==> config.mk <==
export PLATFORM = ihp-sg13g2
export DESIGN_NAME = serial_adder
export DESIGN_NICKNAME = d
export VERILOG_FILES = /design/src/rtl/serial_adder_pkg.sv /design/src/rtl/full_adder_cell.sv /design/src/rtl/serial_adder.sv
export SDC_FILE = /design/constraint.sdc
export NUM_CORES = 1
export LEC_CHECK = 0
export BUFFER_PORTS_ARGS = -buffer_cell sg13g2_buf_2
export CAP_MARGIN = 20
export CORE_MARGIN = 22
export CORE_UTILIZATION = 40
export CTS_BUF_LIST = sg13g2_buf_8
export DETAILED_ROUTE_END_ITERATION = 8
export SLEW_MARGIN = 20
export SYNTH_ARGS = -nofsm -noshare
export SYNTH_HDL_FRONTEND = slang
export SYNTH_SLANG_ARGS = --single-unit
==> constraint.sdc <==
create_clock -name clk -period 3.1 [get_ports clk]
set_input_delay 0.465 -clock clk [delete_from_list [all_inputs] [get_ports clk]]
set_output_delay 0.465 -clock clk [all_outputs]
set_load 0.02 [all_outputs]
==> src/rtl/serial_adder_pkg.sv <==
`default_nettype none
// ============================================================================
// Module      : serial_adder_pkg
// Description : Shared types and helpers for the bit-serial adder: FSM state
//               encoding, maximum operand width and bit-counter sizing.
// Revision    : 1.0 - initial release
// ============================================================================
package serial_adder_pkg;

  // Widest operand the adder is intended to be built for.
  localparam int MAX_WIDTH = 32;

  // Control FSM states, explicit 2-bit encoding.
  typedef enum logic [1:0] {
    IDLE = 2'd0,
    RUN  = 2'd1,
    DONE = 2'd2
  } state_e;

  // Bit counter width: enough to index bits 0..w-1 (never narrower than 1).
  function automatic int cnt_width(input int w);
    return (w > 1) ? $clog2(w) : 1;
  endfunction

endpackage : serial_adder_pkg
`default_nettype wire

==> src/rtl/full_adder_cell.sv <==
`default_nettype none
// ============================================================================
// Module      : full_adder_cell
// Description : One-bit combinational full adder; the single slice that the
//               serial adder reuses on every RUN cycle.
// Revision    : 1.0 - initial release
// ============================================================================
module full_adder_cell (
  input  logic A,
  input  logic B,
  input  logic C_in,
  output logic S,
  output logic C_out
);

  // Sum is odd parity of the three inputs; carry is their majority.
  always_comb begin
    S     = A ^ B ^ C_in;
    C_out = (A & B) | (A & C_in) | (B & C_in);
  end

endmodule : full_adder_cell
`default_nettype wire

==> src/rtl/serial_adder.sv <==
`default_nettype none
// ============================================================================
// Module      : serial_adder
// Description : Bit-serial WIDTH-bit adder. One full-adder slice processes
//               the operands LSB first, one bit per clock, with the carry
//               held in a flop between bits. start/busy/done handshake;
//               S and C_out update only on entry to DONE.
//               Optional macro SERIAL_ADDER_OVF_EN adds a registered signed
//               overflow output OVF.
// Revision    : 1.0 - initial release
// ============================================================================
module serial_adder
  import serial_adder_pkg::*;
#(
  parameter int WIDTH = 8
) (
  input  logic             clk,
  input  logic             rst,
  input  logic             start,
  input  logic [WIDTH-1:0] A,
  input  logic [WIDTH-1:0] B,
  input  logic             C_in,
  output logic             busy,
  output logic             done,
  output logic [WIDTH-1:0] S,
  output logic             C_out
`ifdef SERIAL_ADDER_OVF_EN
  ,
  output logic             OVF
`endif
);

  localparam int             CNT_W    = cnt_width(WIDTH);
  localparam logic [CNT_W-1:0] LAST_BIT = CNT_W'(WIDTH - 1);
  localparam logic [CNT_W-1:0] CNT_ONE  = CNT_W'(1);

  state_e             state_q, state_d;
  logic [WIDTH-1:0]   a_q, a_d;
  logic [WIDTH-1:0]   b_q, b_d;
  // The accumulator only needs WIDTH-1 bits: the final sum bit is joined
  // to it directly when the result is captured into S.
  logic [WIDTH-2:0]   acc_q, acc_d;
  logic               carry_q, carry_d;
  logic [CNT_W-1:0]   cnt_q, cnt_d;
  logic [WIDTH-1:0]   s_q, s_d;
  logic               c_out_q, c_out_d;
`ifdef SERIAL_ADDER_OVF_EN
  logic               ovf_q, ovf_d;
`endif

  logic               sum_bit;
  logic               carry_next;
  logic [WIDTH-1:0]   acc_shift;

  full_adder_cell u_fa (
    .A     (a_q[0]),
    .B     (b_q[0]),
    .C_in  (carry_q),
    .S     (sum_bit),
    .C_out (carry_next)
  );

  // New sum bit enters at the top; after the last bit this is the full sum.
  always_comb begin
    acc_shift = {sum_bit, acc_q};
  end

  // Next-state and datapath update for the IDLE -> RUN -> DONE sequence.
  always_comb begin
    state_d = state_q;
    a_d     = a_q;
    b_d     = b_q;
    acc_d   = acc_q;
    carry_d = carry_q;
    cnt_d   = cnt_q;
    s_d     = s_q;
    c_out_d = c_out_q;
`ifdef SERIAL_ADDER_OVF_EN
    ovf_d   = ovf_q;
`endif
    case (state_q)
      IDLE: begin
        if (start) begin
          a_d     = A;
          b_d     = B;
          carry_d = C_in;
          acc_d   = '0;
          cnt_d   = '0;
          state_d = RUN;
        end
      end
      RUN: begin
        a_d     = a_q >> 1;
        b_d     = b_q >> 1;
        acc_d   = acc_shift[WIDTH-1:1];
        carry_d = carry_next;
        cnt_d   = cnt_q + CNT_ONE;
        if (cnt_q == LAST_BIT) begin
          // Result registers load together with the move into DONE so a
          // partial sum never reaches S.
          s_d     = acc_shift;
          c_out_d = carry_next;
`ifdef SERIAL_ADDER_OVF_EN
          // carry_q is the carry into the MSB while bit WIDTH-1 is processed.
          ovf_d   = carry_q ^ carry_next;
`endif
          state_d = DONE;
        end
      end
      DONE: begin
        state_d = IDLE;
      end
      default: begin
        state_d = IDLE;
      end
    endcase
  end

  // State and datapath registers; reset aborts any operation at once.
  always_ff @(posedge clk or posedge rst) begin
    if (rst) begin
      state_q <= IDLE;
      a_q     <= '0;
      b_q     <= '0;
      acc_q   <= '0;
      carry_q <= 1'b0;
      cnt_q   <= '0;
      s_q     <= '0;
      c_out_q <= 1'b0;
`ifdef SERIAL_ADDER_OVF_EN
      ovf_q   <= 1'b0;
`endif
    end else begin
      state_q <= state_d;
      a_q     <= a_d;
      b_q     <= b_d;
      acc_q   <= acc_d;
      carry_q <= carry_d;
      cnt_q   <= cnt_d;
      s_q     <= s_d;
      c_out_q <= c_out_d;
`ifdef SERIAL_ADDER_OVF_EN
      ovf_q   <= ovf_d;
`endif
    end
  end

  // Handshake outputs decode directly from the state register.
  always_comb begin
    busy  = (state_q != IDLE);
    done  = (state_q == DONE);
    S     = s_q;
    C_out = c_out_q;
`ifdef SERIAL_ADDER_OVF_EN
    OVF   = ovf_q;
`endif
  end

endmodule : serial_adder
`default_nettype wire

==> results of run 1 <==
-- worst max-delay path by stage --
stage                     from      to  slack (ps)  cells after the start
finish                   start  a_q[4]        1810                      6
global route        state_q[0]  b_q[1]        1710                      5
CTS                 state_q[0]  b_q[1]        1790                      5
detailed placement       start  a_q[5]        1620                      6
global placement         start  a_q[6]        1660                      6
floorplan                  rst   C_out        1770                      1
-- state kept, by name, summed over array words and instances (netlist names) --
| register | flops |
|---|---|
| S | 8 |
| a_q | 8 |
| b_q | 8 |
| acc_q | 7 |
| cnt_q | 3 |
| state_q | 2 |
| C_out | 1 |
| carry_q | 1 |
-- worst max-delay path, stage by stage --
cell	delay (ps)
buf_2	70
or2_1	120
nand2_2	50
buf_1	190
buf_1	230
mux2_1	200
-- kinds of logic (layout without fill, tap and decap cells) --
group | after synthesis | after routing | synth area share
multiplexers | 39 | 39 | 0.224
flip-flops | 38 | 38 | 0.590
XOR/XNOR | 2 | 2 | 0.00920
AND/OR/NAND/NOR | 23 | 23 | 0.0644
AO/OA/AOI/OAI | 20 | 20 | 0.0672
buffers and inverters | 15 | 60 | 0.0454
-- per-stage QoR --
| step | setup slack (ps) | cell area [um^2] | total power [mW] | std cells |
|---|---|---|---|---|
| after floorplan | 1770 | 3160 | 1.48 | 137 |
| after global placement | 1660 | 3410 | 1.58 | 171 |
| after detailed placement | 1620 | 3410 | 1.60 | 171 |
| after CTS | 1790 | 3640 | 1.94 | 182 |
| after global routing | 1710 | 3640 | 2.02 | 182 |
| final | 1810 | 3640 | 1.92 | 182 |
-- layout make-up --
| type | count | area (um^2) | share of cell area |
|---|---|---|---|
| Clock buffer | 9 | 212 | 0.0584 |
| Multi-Input combinational cell | 84 | 1150 | 0.317 |
| Timing Repair Buffer | 41 | 352 | 0.0968 |
| Inverter | 8 | 49.0 | 0.0135 |
| Sequential cell | 38 | 1860 | 0.512 |
| Clock inverter | 2 | 10.9 | 0.00299 |
-- cells in the final DEF (no fill, tap or decap), types with 2 or more instances in the layout --
cell and instances:
or2_1 2, a21o_1 7, nor2_1 3, dfrbpq_1 38
o21ai_1 11, buf_2 30, and2_1 5, nand2b_1 3
nand3_1 2, nor2b_1 2, mux2_1 39, inv_1 9
nand2_1 3, buf_8 9, xnor2_1 2, buf_1 11
-- layer usage --
metal	part of all wire	wire (um)	global-route usage
Metal3	0.42	2130	0.0607
Metal5	0	0	0
Metal2	0.56	2830	0.113
Metal4	0.012	62	0
-- power by group --
part           switching, mW  internal [mW]
Combinational          0.219          0.311
Clock                  0.122          0.214
Sequential            0.0875          0.969
Total                  0.428           1.49
==> metrics.txt, run 1 <==
final setup fails 0; Final #Nets 202; largest area contributor in the netlist dfrbpq_1; mean routed wirelength per cell 27.6 um; first-pass GRT wire length 7790 um; largest net degree at the start of global routing 9; CTS Buffer Depth 2; # DRC 0; Syn Nets 157; Ys Warns 1; most frequent cell after synthesis mux2_1; clock buffer count from CTS 9; dpl hpwl 3870 um; Iteration-0 DRC Markers 43; RSZ-0062 raised after global routing no; Max Clock Skew 2.33 ps; reg2reg end b_q[3]; worst setup path category in2reg; Routed Wire Length 5020 um; hold endpoint a_q[7]; post-cts sizing count 0; post-synthesis sequential area ratio 0.590; Worst Hold Depth 2; CP endpoint kind register; remaining antenna violation count 0; hold_buf cts 0; Tcrit/Tclk final 0.415; Fill cells 455; ys flop type dfrbpq_1; Util after Layout 0.474; min Tclk post-route 1290 ps; Die H 133 um; TritonCTS clock tree built; die footprint 17600 um^2; Congestion Overflow GR 0; final slew viol count 0; PortBufs 30; cell area power density 529 nW/um^2; root buffer cell buf_8; Reg clk slew, reported paths 30 ps; area grow syn2layout 15.2%; VDD IR max 1.98 mV; postcts setup bufs 0; Die X 133 um; CP arrival 1340 ps; n_diodes 0; Critical Path RT 3150 ps; starting density of the core 0.411; Synth Cell Area 3160 um^2; Fin Setup TNS 0 ps; relative slew slack 0.859; Top Ports 31; status completed; drt pass-1 iters 4; worst r2r path cells 5; core area 7680 um^2; TritonCTS sink count 38; synth top area cells dfrbpq_1 59%, mux2_1 22%, o21ai_1 3.2%; Fin Hold WS 299 ps; DR vias 1113; worst hold start a_q[7]; Tap Count 0; vias in the first global route 1185; max cap viols 0; total track usage 0.0418; Clock Latency Late Sink 170 ps; Peak Freq 0.777 GHz; Final Hold Vio Count 0; FF-to-FF Start state_q[0]; Site Rows 23; flop2flop setup slack 1830 ps; Yosys top cell area share 0.590; H-tree levels 3; Hold Crit Class reg2reg; crit-path max FO 8; Post-Syn Instances 137; Unique masters post-synth 22; via/cell ratio 6.12; max-fanout violation count 0; Slew @ Worst Pin 353 ps; most common library cells after synthesis 39 x mux2_1, 38 x dfrbpq_1, 11 x o21ai_1; CP startpoint kind input pin; syn avg cell area 23.0 um^2; share of layout cells above drive strength 1 0.225; post-synthesis register bit count 38; Lkg Pwr 272 nW; RePlAce Congestion 0.510; initial antenna violation count 0
Power figures use the tool's default switching activity.
==> inputs of run 2 (changes only) <==
==> constraint.sdc (replaced) <==
create_clock -name clk -period 1.1 [get_ports clk]
set_input_delay 0.165 -clock clk [delete_from_list [all_inputs] [get_ports clk]]
set_output_delay 0.165 -clock clk [all_outputs]
set_load 0.02 [all_outputs]
==> run 2 against run 1 <==
  * Utilization is 1.0 points higher
  * Setup slack lost 1700 ps
  * Power rose to 2.9 times the previous value
  * Clock power rose to 2.9 times the previous value
  * Worst hold slack lost 130 ps
  * Via count up 1.9%
==> metrics.txt, run 2 (synthesis results as in run 1) <==
status completed; vias in the first global route 1251 (+5.6%); postcts setup bufs 0 (unchanged); via/cell ratio 6.00 (-1.9%); Congestion Overflow GR 0 (unchanged); die footprint 17600 um^2 (unchanged); dpl hpwl 3910 um (+1.1%); worst setup path category reg2out; remaining antenna violation count 0 (unchanged); TritonCTS sink count 38 (unchanged); relative slew slack 0.884 (+0.0251); Util after Layout 0.484 (+0.0104); hold_buf cts 0 (unchanged); pre-CTS setup slack 112 ps (-1510 ps); Hold Crit Class in2reg; max incr delay on CP 220 ps (about the same); Tap Count 0 (unchanged); max cap viols 0 (unchanged); Iteration-0 DRC Markers 29 (-33%); register area 1860 um^2 (unchanged); share of layout cells above drive strength 1 0.243 (+0.0181); H-tree levels 3 (unchanged); root buffer cell buf_8; TritonCTS clock tree built; final non-filler cell total 189 (+3.8%); Clock Latency Late Sink 170 ps (about the same); slowest cell on the critical path dfrbpq_1; RSZ-0062 raised after global routing no; Max Clock Skew 1.72 ps (-0.615 ps); final worst slack 102 ps (-1710 ps); commonest non-fill, non-tap cell in the layout mux2_1; min Tclk post-route 998 ps; final setup fails 0 (unchanged); placed inst area 3490 um^2 (+2.3%); DR vias 1134 (+1.9%); Final Hold Vio Count 0 (unchanged); multi-input logic area 1150 um^2 (unchanged); starting density of the core 0.411 (unchanged); clock buffer count from CTS 9 (unchanged); RePlAce Congestion 0.510 (about the same); Fin Setup TNS 0 ps (unchanged); n_diodes 0 (unchanged); final slew viol count 0 (unchanged); Reg clk slew, reported paths 30 ps (about the same); PortBufs 30 (unchanged); CP Cell Sequence buf_1 > nor2_1 > inv_1 > buf_2; Metal4 WL 22 um (-65%); Peak Freq 1.00 GHz; Die H 133 um (unchanged); WL Metal3 2100 um (-1.6%); WL Metal2 2960 um (+4.6%); max-fanout violation count 0 (unchanged); Fin Hold WS 164 ps (-135 ps); # DRC 0 (unchanged); most frequent cells in the layout 39 x mux2_1, 38 x dfrbpq_1, 33 x buf_2; initial antenna violation count 0 (unchanged); Die X 133 um (unchanged); Tcrit/Tclk final 0.907; crit path buf inv count 3 (unchanged); first-pass GRT wire length 7910 um (+1.6%); Top Ports 31 (unchanged); Critical Path RT 940 ps (-2210 ps); Routed Wire Length 5080 um (+1.1%); cell area power density 1470 nW/um^2 (+180%); mean routed wirelength per cell 26.9 um (-2.6%); Fill cells 454 (-0.22%); Slew @ Worst Pin 290 ps (-63.0 ps); VDD IR max 14.4 mV (+630%); CP arrival 830 ps (-510 ps); final instance area 3720 um^2 (+2.2%); Tot Pwr 5.48 mW (+190%); drt pass-1 iters 2 (-2); Final #Nets 209 (+3.5%); CP startpoint kind register; core area 7680 um^2 (unchanged); area grow syn2layout 17.8%; post-cts sizing count 0 (unchanged); CTS Buffer Depth 2 (unchanged); largest net degree at the start of global routing 9 (unchanged); total track usage 0.0426 (+0.000807); crit-path max FO 8 (unchanged); Crit path max-delay family buffers and inverters; CP endpoint kind output pin; placed instance count 178 (+4.1%); Site Rows 23 (unchanged); Lkg Pwr 268 nW (-1.5%)
## run 2: report_power, final
part           internal, mW  switching [mW]  total (mW)
Combinational         0.906           0.648        1.55
Clock                 0.605           0.361       0.966
Sequential             2.73           0.231        2.96
## run 2: worst paths after layout
check | start | endpoint | slack [ps] | depth (start not counted)
max reg2reg | state_q[0] | S[1] | 120 | 4
min reg2reg | b_q[7] | b_q[7] | 300 | 2
min in group asynchronous | rst | b_q[3] | 290 | 2
min | B[7] | b_q[7] | 160 | 3
max | state_q[1] | busy | 100 | 4
max in group asynchronous | rst | acc_q[1] | 480 | 4
## run 2: final cells by class
cell class,count,share of cell area
repair buffers,48,0.116
clock inverters,2,0.00293
inverters,8,0.0132
multi-input cells,84,0.310
clock buffers,9,0.0571
flip-flops and latches,38,0.501
## run 2: worst reg2reg max path: cells and delay by family, from the launching register on
| kind | cells | stage delay [ps] |
|---|---|---|
| AND/OR/NAND/NOR | 2 | 330 |
| buffers and inverters | 1 | 160 |
| flip-flops | 1 | 220 |
| multiplexers | 1 | 160 |
## run 2: routing by layer
| metal | part of all wire | GRT usage | vias to the layer above |
|---|---|---|---|
| Metal5 | 0 | 0 | - |
| Metal2 | 0.58 | 0.118 | 516 |
| Metal3 | 0.41 | 0.0601 | 8 |
| Metal1 | - | - | 610 |
| Metal4 | 0.0043 | 0 | 0 |
==> inputs of run 3 (changes only) <==
--- a/config.mk
+++ b/config.mk
@@ -8,9 +8,10 @@
 export BUFFER_PORTS_ARGS = -buffer_cell sg13g2_buf_2
 export CAP_MARGIN = 20
 export CORE_MARGIN = 22
-export CORE_UTILIZATION = 40
+export CORE_UTILIZATION = 49
 export CTS_BUF_LIST = sg13g2_buf_8
 export DETAILED_ROUTE_END_ITERATION = 8
+export PLACE_DENSITY = 0.73
 export SLEW_MARGIN = 20
 export SYNTH_ARGS = -nofsm -noshare
 export SYNTH_HDL_FRONTEND = slang
==> constraint.sdc (replaced) <==
create_clock -name clk -period 0.98 [get_ports clk]
set_input_delay 0.147 -clock clk [delete_from_list [all_inputs] [get_ports clk]]
set_output_delay 0.147 -clock clk [all_outputs]
set_load 0.02 [all_outputs]
==> run 3 against run 2 <==
  * Die area shrank 12%
  * Largest cell class unchanged
  * Clock power grew 11%
  * Power grew 13%
  * First-iteration DRC count shrank 48%
  * Count of clock-buffer cells in the layout is the same
  * Sequential power grew 13%
  * Setup slack lost 36 ps
  * Worst hold slack lost 11 ps
==> metrics.txt, run 3 (synthesis results as in run 1) <==
Max Clock Skew 3.05 ps (+1.33 ps); total track usage 0.0484 (+0.00576); worst setup path category reg2reg; Die X 124 um (-6.5%); # DRC 0 (unchanged); first-pass GRT wire length 8010 um (+1.2%); area grow syn2layout 18.6%; root buffer cell buf_8; H-tree levels 3 (unchanged); mean routed wirelength per cell 26.6 um (-0.84%); starting density of the core 0.496 (+0.0850); Die H 124 um (-6.5%); dpl hpwl 3810 um (-2.4%); CTS Buffer Depth 2 (unchanged); CP Cell Sequence nand2b_1 > buf_1 > mux2_1 > mux2_1; clock buffer count from CTS 9 (unchanged); status completed; Routed Wire Length 5060 um (-0.32%); CP startpoint kind register; RSZ-0062 raised after global routing no; share of layout cells above drive strength 1 0.253 (+0.00925); Final #Nets 210 (+0.48%); CP endpoint kind register; most frequent cells in the layout 39 x mux2_1, 38 x dfrbpq_1, 32 x buf_2; RePlAce Congestion 0.503 (-1.4%); cell area power density 1650 nW/um^2 (+12%); Reg clk slew, reported paths 30 ps (about the same); PortBufs 30 (unchanged); max cap viols 0 (unchanged); TritonCTS clock tree built; Final Hold Vio Count 0 (unchanged); Site Rows 21 (-8.7%); TritonCTS sink count 38 (unchanged); initial antenna violation count 0 (unchanged); drt pass-1 iters 4 (+2); final slew viol count 0 (unchanged); remaining antenna violation count 0 (unchanged); Congestion Overflow GR 0 (unchanged); Slew @ Worst Pin 226 ps (-64.3 ps); Iteration-0 DRC Markers 15 (-48%); final setup fails 0 (unchanged); final instance area 3740 um^2 (+0.73%); Clock Latency Late Sink 170 ps (about the same); hold_buf cts 0 (unchanged); slowest cell on the critical path dfrbpq_1; largest net degree at the start of global routing 9 (unchanged); max incr delay on CP 220 ps (about the same); die footprint 15400 um^2 (-12%); CP arrival 960 ps (+130 ps); Lkg Pwr 190 nW (-29%); core area 6360 um^2 (-17%); Hold Crit Class in2reg; Fin Setup TNS 0 ps (unchanged); n_diodes 0 (unchanged); max-fanout violation count 0 (unchanged); Tcrit/Tclk final 0.933; Crit path top cell by count mux2_1; Fin Hold WS 153 ps (-10.7 ps); Top Ports 31 (unchanged); placed inst area 3500 um^2 (+0.21%); via/cell ratio 5.86 (-2.3%); Peak Freq 1.09 GHz; Critical Path RT 1030 ps (+90 ps); commonest non-fill, non-tap cell in the layout mux2_1; relative slew slack 0.910 (+0.0256); min Tclk post-route 914 ps; vias in the first global route 1231 (-1.6%); Tap Count 0 (unchanged); VDD IR max 7.38 mV (-49%); crit-path max FO 6 (-2); DR vias 1114 (-1.8%)
-- run 3: cell count changes in the layout (fill, tap and decap cells not counted), sizes merged --
cell and change:
buf +1
-- run 3: power breakdown --
group	internal, mW	total, mW	switching, mW
logic	1.07	1.78	0.710
registers	3.06	3.34	0.272
clock network	0.679	1.07	0.389
-- run 3: final timing paths --
path,startpoint,endpoint,slack (ps),depth (start not counted)
setup / recovery,state_q[1],b_q[2],70,4
min in group asynchronous,rst,b_q[6],240,2
hold reg to reg,b_q[7],b_q[7],300,2
hold / removal,B[7],b_q[7],150,3
setup reg to reg,state_q[1],b_q[2],70,4
max in group asynchronous,rst,acc_q[6],440,3
-- run 3: layout make-up --
| cell class | count | area (um^2) |
|---|---|---|
| clock buffer | 9 | 212 |
| timing repair buffer | 49 | 454 |
| multi-input combinational | 84 | 1160 |
| fill | 327 | 2620 |
| inverter | 8 | 50.8 |
| sequential | 38 | 1860 |
| clock inverter | 2 | 10.9 |
-- run 3: routing by layer --
metal   share of wire  vias up  track usage  wire length, um
Metal3           0.42       12       0.0710             2110
Metal2           0.57      488        0.130             2880
Metal4          0.014        0            0               73
Metal1              -      614            -                -
Metal5              0        -            0                0
-- run 3: repair_timing --
action / 4_1_cts / 5_1_grt
hold endpoints to repair: 0 / 0
gates resized for setup: 1 / 1
setup buffers: 0 / 2
pin swaps: 0 / 1
endpoints found under the setup margin: 1 / 4
-- run 3: critical path, delay by kind of cell, from the launching register on --
kind | cells | cell delay (ps)
buffers and inverters | 1 | 160
flip-flops | 1 | 220
multiplexers | 2 | 310
AND/OR/NAND/NOR | 1 | 110
-- run 3: stage by stage --
stage	std cells	total power, mW	utilization	worst slack (ps)
final	190	6.19	0.589	65.7
after global routing	190	6.48	0.589	1.27
after CTS	188	6.23	0.586	35.6
after detailed placement	177	5.13	0.550	72.4
after global placement	177	5.07	0.550	81.2
after floorplan	137	4.67	-	80.7
